The PDK used here is IHP SG13G2 with a modified .lib file: the timing, capacitance and power values were changed, while the .lef, .gds and wire RC files are unchanged. All results below are for the modified .lib, and differ from what the original PDK gives.

$ cat src/rtl/pc_fetch_ctrl.sv
// pc_fetch_ctrl: program-counter and instruction-fetch sequencer.
// Ports:
//   Clk/Reset       clock and synchronous active-high reset
//   PCAddResult     PC+4 from the external adder (derived from PCResult)
//   Stall           decode not ready; the held instruction is kept
//   Jump/JumpTarget, BranchTaken/BranchTarget  one-cycle redirect pulses
//   IMemAck/IMemData  instruction memory response
//   PCResult/IMemAddr current PC and fetch address (always equal)
//   IMemReq         fetch request, high while waiting for the ack
//   Instruction/InstrValid  fetched word and its valid flag
module pc_fetch_ctrl #(
   parameter logic [31:0] RESET_PC = 32'h0000_0000
) (
   input  logic        Clk,
   input  logic        Reset,
   input  logic [31:0] PCAddResult,
   input  logic        Stall,
   input  logic        Jump,
   input  logic [31:0] JumpTarget,
   input  logic        BranchTaken,
   input  logic [31:0] BranchTarget,
   input  logic        IMemAck,
   input  logic [31:0] IMemData,
   output logic [31:0] PCResult,
   output logic        IMemReq,
   output logic [31:0] IMemAddr,
   output logic [31:0] Instruction,
   output logic        InstrValid
);

   typedef enum logic [1:0] {
      S_IDLE = 2'd0,
      S_REQ  = 2'd1,
      S_HOLD = 2'd2
   } state_e;

   state_e      state_q;
   logic [31:0] pc_q;
   logic [31:0] instr_q;
   logic        valid_q;
   logic        req_q;
   logic        pend_vld_q;
   logic [31:0] pend_tgt_q;

   logic        redir;
   logic [31:0] redir_tgt;

   // Jump outranks a taken branch; targets are word aligned on load.
   always_comb begin
      redir     = Jump | BranchTaken;
      redir_tgt = Jump ? JumpTarget : BranchTarget;
      redir_tgt[1:0] = 2'b00;
   end

   always_ff @(posedge Clk) begin
      if (Reset) begin
         state_q    <= S_IDLE;
         pc_q       <= RESET_PC;
         instr_q    <= 32'h0;
         valid_q    <= 1'b0;
         req_q      <= 1'b0;
         pend_vld_q <= 1'b0;
         pend_tgt_q <= 32'h0;
      end else begin
         case (state_q)
            S_IDLE: begin
               if (redir) begin
                  pc_q <= redir_tgt;
               end
               state_q <= S_REQ;
               req_q   <= 1'b1;
            end

            S_REQ: begin
               if (!IMemAck) begin
                  // Fetch in flight: keep the address, remember the
                  // newest redirect for when the ack arrives.
                  if (redir) begin
                     pend_vld_q <= 1'b1;
                     pend_tgt_q <= redir_tgt;
                  end
               end else if (redir) begin
                  // Returned word is stale; refetch at the new target.
                  pc_q       <= redir_tgt;
                  pend_vld_q <= 1'b0;
               end else if (pend_vld_q) begin
                  pc_q       <= pend_tgt_q;
                  pend_vld_q <= 1'b0;
               end else begin
                  instr_q <= IMemData;
                  valid_q <= 1'b1;
                  req_q   <= 1'b0;
                  state_q <= S_HOLD;
               end
            end

            S_HOLD: begin
               if (redir) begin
                  pc_q    <= redir_tgt;
                  valid_q <= 1'b0;
                  req_q   <= 1'b1;
                  state_q <= S_REQ;
               end else if (!Stall) begin
                  pc_q    <= PCAddResult;
                  valid_q <= 1'b0;
                  req_q   <= 1'b1;
                  state_q <= S_REQ;
               end
            end

            default: begin
               state_q <= S_IDLE;
               valid_q <= 1'b0;
               req_q   <= 1'b0;
            end
         endcase
      end
   end

   assign PCResult    = pc_q;
   assign IMemAddr    = pc_q;
   assign IMemReq     = req_q;
   assign Instruction = instr_q;
   assign InstrValid  = valid_q;

endmodule

$ cat config.mk
export PLATFORM = ihp-sg13g2
export DESIGN_NAME = pc_fetch_ctrl
export DESIGN_NICKNAME = d
export VERILOG_FILES = /design/src/rtl/pc_fetch_ctrl.sv
export SDC_FILE = /design/constraint.sdc
export NUM_CORES = 1
export LEC_CHECK = 0
export BUFFER_PORTS_ARGS = -buffer_cell sg13g2_buf_2
export CORE_ASPECT_RATIO = 0.5
export CORE_MARGIN = 20
export CORE_UTILIZATION = 57
export DETAILED_ROUTE_END_ITERATION = 8
export LIB_FILES = /design/modified/sg13g2_stdcell_typ_1p20V_25C.lib
export PLACE_DENSITY_LB_ADDON = 0.25
export SLEW_MARGIN = 5
export SYNTH_ARGS = -nofsm -noshare
export SYNTH_HDL_FRONTEND = slang
export SYNTH_SLANG_ARGS = --single-unit
$ cat constraint.sdc
create_clock -name Clk -period 3.25 [get_ports Clk]
set_clock_uncertainty 0.1 [all_clocks]
set_input_delay 0.1625 -clock Clk [delete_from_list [all_inputs] [get_ports Clk]]
set_output_delay 0.1625 -clock Clk [all_outputs]
set_load 0.02 [all_outputs]
$ cat ihp-sg13g2_excerpts/config.mk
# From ihp-sg13g2/config.mk (excerpt)
# The design's config.mk overrides what is set with ?=.
export DONT_USE_CELLS += \
sg13g2_lgcp_1 \
sg13g2_sighold \
sg13g2_slgcp_1 \
sg13g2_dfrbp_2
export IO_PLACER_V ?= Metal2
export IO_PLACER_H ?= Metal3
export CORE_MARGIN ?= 17.5
export PLACE_DENSITY ?= 0.65
export MIN_ROUTING_LAYER    ?= Metal2
export MAX_ROUTING_LAYER    ?= Metal5
$ cat ihp-sg13g2_excerpts/tech.lef
# From ihp-sg13g2/lef/sg13g2_tech.lef (excerpt)
LAYER Metal2
  TYPE ROUTING ;
  DIRECTION VERTICAL ;
  PITCH 0.48 ;
  WIDTH 0.20 ;
END Metal2
LAYER Metal3
  TYPE ROUTING ;
  DIRECTION HORIZONTAL ;
  PITCH 0.42 ;
  WIDTH 0.20 ;
END Metal3
LAYER Metal4
  TYPE ROUTING ;
  DIRECTION VERTICAL ;
  PITCH 0.48 ;
  WIDTH 0.20 ;
END Metal4
LAYER Metal5
  TYPE ROUTING ;
  DIRECTION HORIZONTAL ;
  PITCH 0.42 ;
  WIDTH 0.20 ;
END Metal5
# From ihp-sg13g2/lef/sg13g2_stdcell.lef (excerpt)
SITE CoreSite
  CLASS CORE ;
  SIZE 0.48 BY 3.78 ;
END CoreSite
$ cat ihp-sg13g2_excerpts/setRC.tcl
# From ihp-sg13g2/setRC.tcl (excerpt)
# Resistance in kohm and capacitance in pF, per um of wire. Final timing uses extracted values instead.
set_layer_rc -layer Metal2 -resistance 2.53519E-03 -capacitance 1.69121E-04
set_layer_rc -layer Metal3 -resistance 1.54329E-03 -capacitance 1.82832E-04
set_layer_rc -layer Metal4 -resistance 6.31424E-04 -capacitance 1.66454E-04
set_layer_rc -layer Metal5 -resistance 6.84051E-04 -capacitance 8.57431E-05
set_wire_rc -signal -resistance 2.07259E-03 -capacitance 1.73072E-04
set_wire_rc -clock -resistance 2.48603E-03 -capacitance 1.44812E-04
$ cat ihp-sg13g2_excerpts/modified/cells.lib
/* modified .lib: these are not the original PDK's values */
/* An excerpt, not the whole library; the values are the modified ones that the flow read. Cells:
   for some kinds of gate, the type with the most total area after synthesis of the first run. It
   also covers part of the worst setup path after synthesis of the first run. Some of that path's
   arcs have their delay table, with only the index points near the path's slews and loads. Further
   tables are examples, with their first few index points only. Everything else is left out. */
/* /design/modified/sg13g2_stdcell_typ_1p20V_25C.lib (modified) */
library (sg13g2_stdcell_typ_1p20V_25C) {
  delay_model : table_lookup;
  capacitive_load_unit (1,pf);
  leakage_power_unit : "1pW";
  time_unit : "1ns";
  voltage_unit : "1V";
  input_threshold_pct_fall : 50;
  input_threshold_pct_rise : 50;
  nom_voltage : 1.2;
  output_threshold_pct_fall : 50;
  output_threshold_pct_rise : 50;
  slew_lower_threshold_pct_fall : 20;
  slew_lower_threshold_pct_rise : 20;
  slew_upper_threshold_pct_fall : 80;
  slew_upper_threshold_pct_rise : 80;
  power_lut_template (POWER_7x7ds1) {
    variable_1 : input_transition_time;
    variable_2 : total_output_net_capacitance;
  }
  lu_table_template (TIMING_DELAY_7x7ds1) {
    variable_1 : input_net_transition;
    variable_2 : total_output_net_capacitance;
  }
  power_lut_template (passive_POWER_7x1ds1) {
    variable_1 : input_transition_time;
  }
  cell (sg13g2_a21oi_1) {
    area : 9.072;
    cell_leakage_power : 182.018;
    pin (Y) {
      direction : "output";
      function : "!((A1*A2)+B1)";
      timing () {
        related_pin : "A1";
        timing_sense : negative_unate;
        timing_type : combinational;
        cell_rise (TIMING_DELAY_7x7ds1) {
          index_1 ("0.0186, 0.0966, 0.174");
          index_2 ("0.001, 0.0234");
          values ( \
            "0.0586378, 0.223379", \
            "0.0908097, 0.263952", \
            "0.108421, 0.298065" \
          );
        }
      }
    }
    pin (A1) {
      direction : "input";
      capacitance : 0.00313448;
    }
    pin (A2) {
      direction : "input";
      capacitance : 0.00317147;
    }
    pin (B1) {
      direction : "input";
      capacitance : 0.00299342;
    }
  }
  cell (sg13g2_and3_1) {
    area : 12.7008;
    cell_leakage_power : 196.527;
    pin (X) {
      direction : "output";
      function : "(A*B*C)";
      timing () {
        related_pin : "A";
        timing_sense : positive_unate;
        timing_type : combinational;
        cell_rise (TIMING_DELAY_7x7ds1) {
          index_1 ("0.0186, 0.0966");
          index_2 ("0.001, 0.0234");
          values ( \
            "0.106082, 0.195299", \
            "0.143606, 0.233425" \
          );
        }
      }
    }
    pin (A) {
      direction : "input";
      capacitance : 0.00235822;
    }
    pin (B) {
      direction : "input";
      capacitance : 0.0023384;
    }
    pin (C) {
      direction : "input";
      capacitance : 0.00234591;
    }
  }
  cell (sg13g2_buf_1) {
    area : 7.2576;
    cell_leakage_power : 163.269;
    pin (X) {
      direction : "output";
      function : "A";
    }
    pin (A) {
      direction : "input";
      capacitance : 0.00255763;
    }
  }
  cell (sg13g2_buf_2) {
    area : 9.072;
    pin (X) {
      direction : "output";
      function : "A";
      timing () {
        related_pin : "A";
        timing_sense : positive_unate;
        timing_type : combinational;
        cell_fall (TIMING_DELAY_7x7ds1) {
          index_1 ("0.0186, 0.0966");
          index_2 ("0.001, 0.0468");
          values ( \
            "0.0579953, 0.11644", \
            "0.0924623, 0.152142" \
          );
        }
      }
    }
    pin (A) {
      direction : "input";
      capacitance : 0.00295976;
    }
  }
  cell (sg13g2_dfrbpq_1) {
    area : 48.9888;
    cell_leakage_power : 796.405;
    pin (Q) {
      direction : "output";
      function : "IQ";
      timing () {
        related_pin : "CLK";
        timing_sense : non_unate;
        timing_type : rising_edge;
        cell_rise (TIMING_DELAY_7x7ds1) {
          index_1 ("0.0186, 0.0966, 0.174");
          index_2 ("0.0234, 0.039");
          values ( \
            "0.288023, 0.344334", \
            "0.337613, 0.394074", \
            "0.370825, 0.427272" \
          );
        }
      }
    }
    pin (CLK) {
      direction : "input";
      capacitance : 0.00307434;
      internal_power () {
        rise_power (passive_POWER_7x1ds1) {
          index_1 ("0.0186, 0.0966, 0.174");
          values ( \
            "0.0150236, 0.0144983, 0.0145342" \
          );
        }
      }
    }
    pin (D) {
      direction : "input";
      capacitance : 0.00157578;
    }
    pin (RESET_B) {
      direction : "input";
      capacitance : 0.00564619;
    }
    ff (IQ,IQN) {
      clear : "RESET_B'";
      clocked_on : "CLK";
      next_state : "D";
    }
  }
  cell (sg13g2_inv_1) {
    area : 5.4432;
    cell_leakage_power : 114.036;
    pin (Y) {
      direction : "output";
      function : "!(A)";
      timing () {
        related_pin : "A";
        timing_sense : negative_unate;
        timing_type : combinational;
        cell_rise (TIMING_DELAY_7x7ds1) {
          index_1 ("0.0186, 0.0966, 0.174");
          index_2 ("0.001, 0.0234, 0.039");
          values ( \
            "0.034343, 0.141778, 0.213989", \
            "0.0665218, 0.212723, 0.287811", \
            "0.082597, 0.26892, 0.352766" \
          );
        }
      }
    }
    pin (A) {
      direction : "input";
      capacitance : 0.00272408;
    }
  }
  cell (sg13g2_mux2_1) {
    area : 18.144;
    cell_leakage_power : 480.361;
    pin (X) {
      direction : "output";
      function : "(!S*A0)+(S*A1)";
      timing () {
        related_pin : "A0";
        timing_sense : positive_unate;
        timing_type : combinational;
        cell_rise (TIMING_DELAY_7x7ds1) {
          index_1 ("0.0186, 0.0966, 0.174");
          index_2 ("0.001, 0.0234, 0.039");
          values ( \
            "0.103424, 0.195873, 0.253983", \
            "0.149915, 0.242799, 0.301036", \
            "0.181552, 0.275605, 0.334029" \
          );
        }
      }
      internal_power () {
        related_pin : "S";
        rise_power (POWER_7x7ds1) {
          index_1 ("0.0186, 0.0966, 0.174");
          index_2 ("0.001, 0.0234, 0.039");
          values ( \
            "0.00853216, 0.00888993, 0.00891578", \
            "0.0084463, 0.00878593, 0.00884082", \
            "0.00841698, 0.00869005, 0.00874795" \
          );
        }
      }
    }
    pin (A0) {
      direction : "input";
      capacitance : 0.00258591;
    }
    pin (A1) {
      direction : "input";
      capacitance : 0.00268269;
    }
    pin (S) {
      direction : "input";
      capacitance : 0.00469679;
    }
  }
  cell (sg13g2_nand2_1) {
    area : 7.2576;
    cell_leakage_power : 160.054;
    pin (Y) {
      direction : "output";
      function : "!(A*B)";
      timing () {
        related_pin : "B";
        timing_sense : negative_unate;
        timing_type : combinational;
        cell_fall (TIMING_DELAY_7x7ds1) {
          index_1 ("0.0186, 0.0966");
          index_2 ("0.001, 0.0234");
          values ( \
            "0.046631, 0.170473", \
            "0.0793936, 0.21953" \
          );
        }
      }
    }
    pin (A) {
      direction : "input";
      capacitance : 0.0031168;
    }
    pin (B) {
      direction : "input";
      capacitance : 0.00321637;
    }
  }
  cell (sg13g2_nor2_1) {
    area : 7.2576;
    cell_leakage_power : 147.604;
    pin (Y) {
      direction : "output";
      function : "!(A+B)";
      timing () {
        related_pin : "A";
        timing_sense : negative_unate;
        timing_type : combinational;
        cell_fall (TIMING_DELAY_7x7ds1) {
          index_1 ("0.0186, 0.0966, 0.174");
          index_2 ("0.001, 0.0234");
          values ( \
            "0.0316852, 0.096591", \
            "0.0648102, 0.155291", \
            "0.0838063, 0.199893" \
          );
        }
      }
      internal_power () {
        related_pin : "B";
        rise_power (POWER_7x7ds1) {
          index_1 ("0.0186, 0.0966");
          index_2 ("0.001, 0.0234");
          values ( \
            "0.00302731, 0.00359354", \
            "0.00291426, 0.00325026" \
          );
        }
      }
    }
    pin (A) {
      direction : "input";
      capacitance : 0.00291905;
    }
    pin (B) {
      direction : "input";
      capacitance : 0.0028023;
    }
  }
  cell (sg13g2_o21ai_1) {
    area : 9.072;
    cell_leakage_power : 265.944;
    pin (Y) {
      direction : "output";
      function : "!((A1+A2)*B1)";
      timing () {
        related_pin : "A1";
        timing_sense : negative_unate;
        timing_type : combinational;
        cell_rise (TIMING_DELAY_7x7ds1) {
          index_1 ("0.0186, 0.0966, 0.174");
          index_2 ("0.001, 0.0234, 0.039");
          values ( \
            "0.118309, 0.39582, 0.585842", \
            "0.168766, 0.453177, 0.643699", \
            "0.201575, 0.502264, 0.693484" \
          );
        }
      }
    }
    pin (A1) {
      direction : "input";
      capacitance : 0.00418072;
    }
    pin (A2) {
      direction : "input";
      capacitance : 0.00414234;
    }
    pin (B1) {
      direction : "input";
      capacitance : 0.00397994;
    }
  }
  cell (sg13g2_or3_1) {
    area : 12.7008;
    cell_leakage_power : 210.927;
    pin (X) {
      direction : "output";
      function : "(A+B+C)";
      timing () {
        related_pin : "A";
        timing_sense : positive_unate;
        timing_type : combinational;
        cell_fall (TIMING_DELAY_7x7ds1) {
          index_1 ("0.0186, 0.0966");
          index_2 ("0.001, 0.0234");
          values ( \
            "0.127646, 0.199593", \
            "0.153574, 0.225669" \
          );
        }
      }
    }
    pin (A) {
      direction : "input";
      capacitance : 0.00324279;
    }
    pin (B) {
      direction : "input";
      capacitance : 0.00315954;
    }
    pin (C) {
      direction : "input";
      capacitance : 0.00300385;
    }
  }
  cell (sg13g2_tiehi) {
    area : 7.2576;
    cell_leakage_power : 67.9373;
    pin (L_HI) {
      direction : "output";
      function : "1";
    }
  }
}
# results with the modified .lib
# == The excerpt's cells in the synthesized netlist of the first run ==
# synth_cells_by_type
cell_type,n,area_um2
dfrbpq_1,98,4800.9
nor2_1,89,645.9
mux2_1,33,598.8
a21oi_1,62,562.5
nand2_1,66,479.0
buf_1,65,471.7
or3_1,26,330.2
buf_2,20,181.4
and3_1,4,50.8
inv_1,9,49.0
o21ai_1,3,27.2
tiehi,1,7.3
types not in the excerpt (20),289,3283.0
total,765,11487.8

# == Worst setup path after synthesis of the first run, arc by arc ==
# OpenSTA, ideal clock, no wires.
# synth_launch
path_kind,register to register
launch_clock_arrival_ns,0.0000
# synth_arcs
cell_type,pins,edges,input_transition_ns,fanout,output_load_pF,cell_delay_ns
dfrbpq_1,CLK -> Q,rise -> rise,0.0000,3,0.0266,0.2876
buf_4,A -> X,rise -> rise,0.1505,10,0.0335,0.1526
nand2_1,B -> Y,rise -> fall,0.0522,1,0.0031,0.0731
a21oi_1,A2 -> Y,fall -> rise,0.0475,2,0.0060,0.1187
nor2_1,A -> Y,rise -> fall,0.0999,1,0.0029,0.0734
buf_2,A -> X,fall -> fall,0.0453,8,0.0337,0.1118
buf_2,A -> X,fall -> fall,0.0603,10,0.0323,0.1168
or3_1,A -> X,fall -> fall,0.0586,1,0.0032,0.1479
a21oi_1,A1 -> Y,fall -> rise,0.0336,1,0.0016,0.0690
# synth_capture
arrival_ns,1.1511
required_time_ns,2.9792
setup_slack_ns,1.8282

# results with the modified .lib
==> metrics.md, run 1 <==
| Metric | Value |
|---|---|
| Status | `complete, but fails checks` |
| Failing checks | `fanout limit` |
| CTS sink cnt | `98` |
| Reg2Reg Setup Slack | `1190 ps` |
| Core Region | `18900 µm²` |
| Post-layout min period | `2060 ps` |
| Diodes inserted | `0` |
| Post-synth cell types | `32` |
| Synth area leaders | `dfrbpq_1 42%, nor2_1 5.6%, mux2_1 5.2%` |
| CP startpoint kind | `register` |
| WHS | `46.6 ps` |
| Crit path kind | `reg -> reg` |
| Vias in the first global route | `6403` |
| DR WL/cell | `26.6 µm` |
| First-pass GRT wire length | `45600 µm` |
| DRT iter0 DRCs | `552` |
| Maximum VDD drop | `4.77 mV` |
| Die height | `140 µm` |
| Total power | `4250 µW` |
| Worst skew pair latency | `290 ps` |
| Largest net degree at the start of global routing | `17` |
| Drt drc | `0` |
| Pwr Density | `279 nW/µm²` |
| Min-delay src | `PCAddResult[1]` |
| Max-cap violation count | `0` |
| Critical path data required time | `3270 ps` |
| Gpl congestion | `0.565` |
| DR vias/cell | `5.72` |
| Most used DFF post-synth | `dfrbpq_1` |
| Critical path cell sequence | `nand2b_1 -> a21oi_1 -> nor2_1 -> buf_1 -> buf_1 -> buf_1 -> nand2_1 -> a21oi_1` |
| CTS clk-pin slew, worst paths | `30 ps` |
| Die X | `241 µm` |
| Buffers on Ports | `227` |
| Avg Cell Area, Syn | `15.0 µm²` |
| Worst R2R Path Depth | `8` |
| Worst-path fanout max | `8` |
| Count leader, synth | `dfrbpq_1` |
| Row Count | `25` |
| Worst R2R End | `IMemAddr[9]` |
| Post-synth top area share | `41.8%` |
| Area Overhead vs Synth | `32.7%` |
| Max-fanout violation count | `1` |
| DR vias | `6525` |
| Full die area | `33800 µm²` |
| Placed Instance Area | `13800 µm²` |
| Worst flop-to-flop path startpoint | `state_q[1]` |
| Rel. slew slack | `82.7%` |
| CTS tree | `done` |
| Filler cells | `755` |
| Routed wl Metal4 | `1520 µm` |
| Tap cell instance count | `0` |
| RSZ-0062 raised after global routing | `no` |
| Critical Path AT | `2080 ps` |
| Area of all placed cells without fillers | `15300 µm²` |
| Drt first pass iters | `4` |
| Yosys reg bits | `98` |
| Nets@finish | `1263` |
| Initial Utilization | `60.7%` |
| Initial antenna violation count | `0` |
| Hold path cells | `3` |
| Final Max Slew Viols | `0` |
| Metal2 wire length | `17500 µm` |
| GR Util All Layers | `11.6%` |
| Worst slack, placed | `1150 ps` |
| Share of cells above drive strength 1 | `28.3%` |
| Largest area contributor in the synthesized netlist | `dfrbpq_1` |
| Worst slew pin tran | `433 ps` |
| Synthesized netlist cell count | `765` |
| Slowest CP cell | `nor2_1` |
| Synthesized area | `11500 µm²` |
| Total CTS buffers | `17` |
| Final setup viols | `0` |
| Crit. End Element | `register` |
| CTS HTree Levels | `4` |
| Synth top cells by count | `98 x dfrbpq_1, 89 x nor2_1, 66 x nand2_1` |
| Gr ovfl total | `0` |
| Metal3 wire length | `11300 µm` |
| Classification of the worst-slack hold path | `in -> reg` |
| Hpwl dp | `22700 µm` |
| Final hold vios | `0` |
| Post_cts resized | `0` |
| PnR worst setup slack | `1190 ps` |
| TNS Setup | `0 ps` |
| Delay of the slowest critical-path stage | `390 ps` |
| Final worst-path cycle share | `63.5%` |
| IO Pins | `232` |
| Most frequent CP cell | `buf_1` |
| CTS Root Cell | `buf_8` |
| CTS max path bufs | `2` |
| Fmax | `484 MHz` |
| Final antenna-violating net count | `0` |
| WHS Endpoint | `IMemAddr[1]` |
| Sequential element share of the synthesized area | `41.8%` |
| Leakage | `0.490 µW` |
| DRT Wirelength | `30400 µm` |
| Synth warn | `1` |
==> area by class of cell <==
class                      count  area, µm²  share of cell area (%)
clock buffer                  31        876                    5.75
inverter                      10       56.2                   0.369
multi-input combinational    552       5530                    36.3
sequential                    98       4800                    31.5
tie                           98        711                    4.66
timing repair buffer         352       3270                    21.5
==> metal layers <==
metal | global-route usage [%] | share of wire [%] | up-vias
Metal1 | - | - | 3293
Metal2 | 32.6 | 58 | 2931
Metal5 | 0 | 0.17 | -
Metal3 | 15.5 | 37 | 296
Metal4 | 0.368 | 5.0 | 5
==> layout by cell type (no fill, tap or decap), drive strengths merged, types with 26 or more instances in the layout <==
master       Yosys  routed
buf            104     349
dfrbpq          98      98
nand2b          27      27
or2             27      27
nor2            92      92
a22oi           27      27
or3             26      26
dlygate4sd3      0      34
nor3            55      55
nand2           95      95
nor2b           28      28
a21oi           92      92
mux2            33      33
tiehi            1      98
==> logic make-up (layout without fill, tap and decap cells) <==
group           Yosys count  after routing  synth area share [%]
compound gates          133            133                  12.9
buf+inv                 114            393                  10.0
flops                    98             98                  41.8
mux                      33             33                  5.21
other cells               1             98                0.0632
simple gates            386            386                  30.1
==> flip-flops by register name, indices dropped and copies added, names as in the netlist <==
name and cells:
InstrValid 1, IMemAddr 32, pend_vld_q 1, state_q 1
Instruction 32, pend_tgt_q 30, IMemReq 1
==> power by group <==
group          internal, µW  switching [µW]
Combinational           241             257
Clock                   976             421
Sequential             2330            27.2
==> per-stage QoR <==
step,util [%],cells
6_report,80.6,1141
5_1_grt,80.6,1141
4_1_cts,80.6,1141
3_5_place_dp,73.1,1076
3_3_place_gp,73.1,1076
2_1_floorplan,-,862
==> how the worst max path moves through the flow <==
stage / slack [ps] / end / from / cells past startpoint
floorplan: 1830 / IMemAddr[10] / IMemReq / 8
global placement: 1280 / IMemAddr[28] / Jump / 9
detailed placement: 1150 / IMemAddr[9] / Jump / 9
CTS: 1180 / IMemAddr[9] / state_q[1] / 8
global route: 1010 / IMemAddr[9] / IMemReq / 8
finish: 1190 / IMemAddr[9] / state_q[1] / 8
==> timing repair <==
action,CTS,global route
hold buffers,34,0
endpoints found under the hold margin,34,0
setup buffers,0,0
==> critical path: cells and delay by family, from the launching register on <==
family / cells / cell delay (ps)
flip-flops: 1 / 350
AND/OR/NAND/NOR: 3 / 680
buffers and inverters: 3 / 580
AO/OA/AOI/OAI: 2 / 180
Note: power is estimated with default switching activity, not from simulation.
==> run 2: changes to the inputs <==
--- a/config.mk
+++ b/config.mk
@@ -8,7 +8,7 @@
 export BUFFER_PORTS_ARGS = -buffer_cell sg13g2_buf_2
 export CORE_ASPECT_RATIO = 0.5
 export CORE_MARGIN = 20
-export CORE_UTILIZATION = 57
+export CORE_UTILIZATION = 53
 export DETAILED_ROUTE_END_ITERATION = 8
 export LIB_FILES = /design/modified/sg13g2_stdcell_typ_1p20V_25C.lib
 export PLACE_DENSITY_LB_ADDON = 0.25
==> constraint.sdc (replaced) <==
create_clock -name Clk -period 2 [get_ports Clk]
set_clock_uncertainty 0.1 [all_clocks]
set_input_delay 0.1 -clock Clk [delete_from_list [all_inputs] [get_ports Clk]]
set_output_delay 0.1 -clock Clk [all_outputs]
set_load 0.02 [all_outputs]
# results with the modified .lib
==> metrics.md, run 2 (synthesis gave the netlist of run 1 again) <==
| Metric | Value |
|---|---|
| Fmax | `560 MHz (was 484 MHz)` |
| CTS tree | `done (unchanged)` |
| Critical path data required time | `2010 ps (was 3270 ps)` |
| DRT iter0 DRCs | `492 (was 552)` |
| Critical path endpoint | `Instruction[9] (was IMemAddr[9])` |
| DR vias | `6477 (was 6525)` |
| Final antenna-violating net count | `0 (unchanged)` |
| DR vias/cell | `5.60 (was 5.72)` |
| Worst flop-to-flop path startpoint | `state_q[1] (unchanged)` |
| CP startpoint kind | `register (unchanged)` |
| Gr ovfl total | `0 (unchanged)` |
| Worst skew pair latency | `290 ps (about the same)` |
| CTS clk-pin slew, worst paths | `30 ps (about the same)` |
| Status | `complete, but fails checks (unchanged)` |
| Setup crit start | `state_q[1] (unchanged)` |
| First-pass GRT wire length | `44500 µm (was 45600 µm)` |
| Rel. slew slack | `86.1% (was 82.7%)` |
| Crit path kind | `reg -> reg (unchanged)` |
| Tap cell instance count | `0 (unchanged)` |
| CTS max path bufs | `2 (unchanged)` |
| Metal2 wire length | `17100 µm (was 17500 µm)` |
| Core Region | `20400 µm² (was 18900 µm²)` |
| Delay of the slowest critical-path stage | `270 ps (was 390 ps)` |
| Post-CTS Setup Inserts | `0 (unchanged)` |
| Final Max Slew Viols | `0 (unchanged)` |
| Failing checks | `fanout limit (unchanged)` |
| Hpwl dp | `22300 µm (was 22700 µm)` |
| Gpl congestion | `0.550 (was 0.565)` |
| Worst R2R Path Depth | `7 (was 8)` |
| Die height | `144 µm (was 140 µm)` |
| Most frequent CP cell | `buf_1 (unchanged)` |
| Post-layout min period | `1780 ps (was 2060 ps)` |
| Pwr Density | `447 nW/µm² (was 279 nW/µm²)` |
| Final core occ | `75.6% (was 80.6%)` |
| Diodes inserted | `0 (unchanged)` |
| CTS sink cnt | `98 (unchanged)` |
| Die X | `248 µm (was 241 µm)` |
| Commonest non-fill, non-tap cell in the layout | `buf_2 (unchanged)` |
| Switching pwr | `1130 µW (was 705 µW)` |
| DR WL/cell | `25.3 µm (was 26.6 µm)` |
| Hold path cells | `3 (unchanged)` |
| Initial Utilization | `56.2% (was 60.7%)` |
| Full die area | `35800 µm² (was 33800 µm²)` |
| DRT Wirelength | `29300 µm (was 30400 µm)` |
| Switching Share | `16.3% (was 16.6%)` |
| Worst slew pin tran | `349 ps (was 433 ps)` |
| Worst R2R End | `Instruction[9] (was IMemAddr[9])` |
| Critical Path AT | `1800 ps (was 2080 ps)` |
| Maximum VDD drop | `6.43 mV (was 4.77 mV)` |
| Slowest CP cell | `dfrbpq_1 (was nor2_1)` |
| TNS Setup | `0 ps (unchanged)` |
| Vias in the first global route | `6322 (was 6403)` |
| CTS Root Cell | `buf_8 (unchanged)` |
| Stages on worst setup path | `7 (was 8)` |
| Row Count | `26 (was 25)` |
| RSZ-0062 raised after global routing | `no (unchanged)` |
| Metal3 wire length | `11000 µm (was 11300 µm)` |
| Drt first pass iters | `5 (was 4)` |
| Leakage | `0.584 µW (was 0.490 µW)` |
| Total CTS buffers | `17 (unchanged)` |
| Delay-heaviest family, CP | `buffers and inverters (was simple AND/OR/NAND/NOR gates)` |
| Drt drc | `0 (unchanged)` |
| Internal power | `5770 µW (was 3540 µW)` |
| CTS HTree Levels | `4 (unchanged)` |
| Clock Power Share | `32.8% (was 32.9%)` |
| Classification of the worst-slack hold path | `in -> reg (unchanged)` |
| Final hold vios | `0 (unchanged)` |
| WP buf/inv | `3 (unchanged)` |
| Worst-path fanout max | `8 (unchanged)` |
| Reg2Reg Setup Slack | `220 ps (was 1190 ps)` |
| IO Pins | `232 (unchanged)` |
| Max-fanout violation count | `1 (unchanged)` |
| GR Util All Layers | `10.6% (was 11.6%)` |
| Buffers on Ports | `227 (unchanged)` |
| Nets@finish | `1279 (was 1263)` |
| Comb power frac | `11.8% (was 11.7%)` |
| Critical path cell sequence | `buf_2 -> nand2b_1 -> or2_1 -> buf_1 -> buf_1 -> nand2_1 -> a21oi_2 (was nand2b_1 -> a21oi_1 -> nor2_1 -> buf_1 -> buf_1 -> buf_1 -> nand2_1 -> a21oi_1)` |
| Flop pwr share | `55.5% (was 55.4%)` |
| Final setup viols | `0 (unchanged)` |
| Crit. End Element | `register (unchanged)` |
| Largest net degree at the start of global routing | `17 (unchanged)` |
| Routed wl Metal4 | `1110 µm (was 1520 µm)` |
| Final worst-path cycle share | `89.2% (was 63.5%)` |
| Most frequent cells in the layout | `250 x buf_2, 98 x dfrbpq_1, 98 x tiehi, 92 x buf_1, 89 x nor2_1 (was 241 x buf_2, 98 x dfrbpq_1, 98 x tiehi, 91 x buf_1, 89 x nor2_1)` |
| Initial antenna violation count | `0 (unchanged)` |
| Area Overhead vs Synth | `34.5% (was 32.7%)` |
| Share of cells above drive strength 1 | `29.0% (was 28.3%)` |
| Max-cap violation count | `0 (unchanged)` |
[run 2: how the worst min path moves through the flow]
stage | to | from | slack (ps)
detailed placement | Instruction[20] | IMemData[20] | 210
CTS | IMemAddr[16] | BranchTarget[16] | 9
floorplan | pend_vld_q | IMemAck | 110
global placement | Instruction[27] | IMemData[27] | 200
finish | IMemAddr[16] | BranchTarget[16] | 30
global route | IMemAddr[16] | BranchTarget[16] | 10
[run 2: layout make-up]
cell class | count | area, µm²
Timing Repair Buffer | 368 | 3470
Inverter | 10 | 56.2
Tie cell | 98 | 711
Fill cell | 910 | 4980
Multi-Input combinational cell | 552 | 5530
Sequential cell | 98 | 4800
Clock buffer | 31 | 876
[run 2: per-layer routing]
metal	part of all wire, %	vias up	GRT usage (%)
Metal5	0	-	0
Metal4	3.8	0	0.133
Metal3	38	212	14.4
Metal2	59	2939	29.5
Metal1	-	3326	-
[run 2: stage by stage]
stage	cell area, µm²	setup WS (ps)	hold WS (ps)	cells	power [µW]
global route	15400	121	15.0	1157	7070
global placement	14000	288	204	1089	4590
CTS	15400	283	9.31	1157	6920
finish	15400	216	28.4	1157	6900
floorplan	12200	578	115	862	4350
detailed placement	14000	276	207	1089	4610
[run 2: power groups by stage]
| stage | clock network [µW] | logic [µW] | registers (µW) |
|---|---|---|---|
| 3_3_place_gp | 0 | 734 | 3850 |
| 2_1_floorplan | 0 | 470 | 3880 |
| 3_5_place_dp | 0 | 749 | 3860 |
| 5_1_grt | 2350 | 881 | 3830 |
| 4_1_cts | 2290 | 805 | 3830 |
| 6_report | 2260 | 813 | 3830 |
[run 2: repair_timing]
item,in CTS,in global routing
resized for setup,0,0
endpoints found under the hold margin,37,0
hold buffers,37,0
[run 2: tightest hold or removal path, cell delays in order]
cell and delay (ps):
buf_2 60, a21oi_1 90, a221oi_1 100
==> run 3: changes to the inputs <==
--- a/config.mk
+++ b/config.mk
@@ -11,7 +11,7 @@
 export CORE_UTILIZATION = 53
 export DETAILED_ROUTE_END_ITERATION = 8
 export LIB_FILES = /design/modified/sg13g2_stdcell_typ_1p20V_25C.lib
-export PLACE_DENSITY_LB_ADDON = 0.25
+export PLACE_DENSITY = 0.83
 export SLEW_MARGIN = 5
 export SYNTH_ARGS = -nofsm -noshare
 export SYNTH_HDL_FRONTEND = slang
# results with the modified .lib
==> metrics.md, run 3 (synthesis gave the netlist of run 1 again) <==
| Metric | Value |
|---|---|
| Die X | `248 µm (unchanged)` |
| Max-fanout violation count | `1 (unchanged)` |
| Maximum VDD drop | `5.95 mV (was 6.43 mV)` |
| DR WL/cell | `25.8 µm (was 25.3 µm)` |
| Metal3 wire length | `10600 µm (was 11000 µm)` |
| Commonest non-fill, non-tap cell in the layout | `buf_2 (unchanged)` |
| Crit path kind | `reg -> reg (unchanged)` |
| First-pass GRT wire length | `45200 µm (was 44500 µm)` |
| Critical Path AT | `1790 ps (was 1800 ps)` |
| Worst-path fanout max | `8 (unchanged)` |
| Final antenna-violating net count | `0 (unchanged)` |
| Placed Instance Area | `13900 µm² (was 14000 µm²)` |
| Clock Power Share | `32.8% (about the same)` |
| Switching Share | `16.4% (was 16.3%)` |
| Crit. End Element | `register (unchanged)` |
| Largest net degree at the start of global routing | `17 (unchanged)` |
| Final Max Slew Viols | `0 (unchanged)` |
| GR Util All Layers | `10.8% (was 10.6%)` |
| Post-CTS Setup Inserts | `0 (unchanged)` |
| Area Overhead vs Synth | `34.2% (was 34.5%)` |
| CTS tree | `done (unchanged)` |
| Die height | `144 µm (unchanged)` |
| Most frequent CP cell | `buf_1 (unchanged)` |
| Drt drc | `0 (unchanged)` |
| Max-cap violation count | `0 (unchanged)` |
| Total CTS buffers | `17 (unchanged)` |
| Classification of the worst-slack hold path | `in -> reg (unchanged)` |
| Slowest CP cell | `dfrbpq_1 (unchanged)` |
| Routed wl Metal4 | `1650 µm (was 1110 µm)` |
| Worst slack, placed | `250 ps (was 276 ps)` |
| Post-layout min period | `1770 ps (was 1780 ps)` |
| DRT iter0 DRCs | `459 (was 492)` |
| Gr ovfl total | `0 (unchanged)` |
| Status | `complete, but fails checks (unchanged)` |
| PnR worst setup slack | `234 ps (was 216 ps)` |
| DR vias/cell | `5.65 (was 5.60)` |
| DR vias | `6528 (was 6477)` |
| Vias in the first global route | `6347 (was 6322)` |
| Critical path cell sequence | `buf_1 -> buf_1 -> buf_2 -> buf_1 -> nor2b_1 -> a22oi_1 -> or3_1 -> a21oi_1 (was buf_2 -> nand2b_1 -> or2_1 -> buf_1 -> buf_1 -> nand2_1 -> a21oi_2)` |
| Initial Utilization | `56.2% (unchanged)` |
| RSZ-0062 raised after global routing | `no (unchanged)` |
| Leakage | `0.576 µW (was 0.584 µW)` |
| CTS sink cnt | `98 (unchanged)` |
| Row Count | `26 (unchanged)` |
| Drt first pass iters | `5 (unchanged)` |
| Reg2Reg Setup Slack | `230 ps (was 220 ps)` |
| Hpwl dp | `22700 µm (was 22300 µm)` |
| Worst skew pair latency | `300 ps (was 290 ps)` |
| CTS Root Cell | `buf_8 (unchanged)` |
| CTS HTree Levels | `4 (unchanged)` |
| Metal2 wire length | `17500 µm (was 17100 µm)` |
| Core Region | `20400 µm² (unchanged)` |
| CP startpoint kind | `register (unchanged)` |
| DRT Wirelength | `29800 µm (was 29300 µm)` |
| Diodes inserted | `0 (unchanged)` |
| Pwr Density | `448 nW/µm² (was 447 nW/µm²)` |
| Area of all placed cells without fillers | `15400 µm² (about the same)` |
| Most frequent cells in the layout | `249 x buf_2, 98 x dfrbpq_1, 98 x tiehi, 93 x buf_1, 89 x nor2_1 (was 250 x buf_2, 98 x dfrbpq_1, 98 x tiehi, 92 x buf_1, 89 x nor2_1)` |
| IO Pins | `232 (unchanged)` |
| Worst slew pin tran | `270 ps (was 349 ps)` |
| CTS clk-pin slew, worst paths | `30 ps (about the same)` |
| TNS Setup | `0 ps (unchanged)` |
| Internal power | `5770 µW (about the same)` |
| Switching pwr | `1130 µW (about the same)` |
| CTS max path bufs | `2 (unchanged)` |
| Buffers on Ports | `227 (unchanged)` |
| Final hold vios | `0 (unchanged)` |
| Critical path data required time | `2030 ps (was 2010 ps)` |
| Flop pwr share | `55.4% (was 55.5%)` |
| Tap cell instance count | `0 (unchanged)` |
| Rel. slew slack | `89.2% (was 86.1%)` |
| Initial antenna violation count | `0 (unchanged)` |
| Comb power frac | `11.7% (was 11.8%)` |
| Final core occ | `75.5% (was 75.6%)` |
| Final setup viols | `0 (unchanged)` |
| Full die area | `35800 µm² (unchanged)` |
| Share of cells above drive strength 1 | `28.8% (was 29.0%)` |
| Failing checks | `fanout limit (unchanged)` |
| Gpl congestion | `0.542 (was 0.550)` |
| Delay of the slowest critical-path stage | `350 ps (was 270 ps)` |
| Nets@finish | `1278 (was 1279)` |
| Final worst-path cycle share | `88.3% (was 89.2%)` |
| Fmax | `566 MHz (was 560 MHz)` |
## run 3: cell count changes in the layout (fill, tap and decap cells not counted), sizes merged
cell  delta
buf      -1
## run 3: worst paths after layout
path | from | to | cells past startpoint
setup / recovery | IMemReq | IMemAddr[3] | 8
hold / removal | BranchTarget[16] | IMemAddr[16] | 3
setup reg to reg | IMemReq | IMemAddr[3] | 8
hold reg to reg | Instruction[3] | Instruction[3] | 2
## run 3: power by group through the flow
stage	registers (µW)	logic, µW	clock network, µW
2_1_floorplan	3880	470	0
3_3_place_gp	3860	726	0
3_5_place_dp	3860	742	0
4_1_cts	3830	799	2300
5_1_grt	3830	875	2360
6_report	3830	810	2270
## run 3: metal layers
| layer | share of wire, % | GRT usage (%) |
|---|---|---|
| Metal2 | 59 | 30.8 |
| Metal3 | 36 | 13.9 |
| Metal4 | 5.5 | 0.327 |
| Metal5 | 0.16 | 0 |
## run 3: metrics by stage
step	hold WS (ps)	std cells	power, µW
after floorplan	115	862	4350
final	21.5	1156	6900
after global placement	203	1088	4580
after global routing	40.9	1156	7070
after detailed placement	209	1088	4600
after CTS	5.70	1156	6920
## run 3: cell type report
class	count	area, µm²
clock buffer	31	876
inverter	10	56.2
tie	98	711
fill	950	5010
timing repair buffer	367	3440
multi-input combinational	552	5530
sequential	98	4800
## run 3: repair_timing
| item | CTS | global route |
|---|---|---|
| gates resized for setup | 0 | 0 |
| hold buffers | 37 | 0 |
| setup endpoints to repair | 0 | 0 |
| endpoints found under the hold margin | 38 | 0 |
## run 3: worst max-delay path, delay by kind of cell, from the launching register on
kind	cells	cell delay, ps
buffers and inverters	4	640
and+or+nand+nor	2	340
DFF	1	350
AOI/OAI and AO/OA	2	170
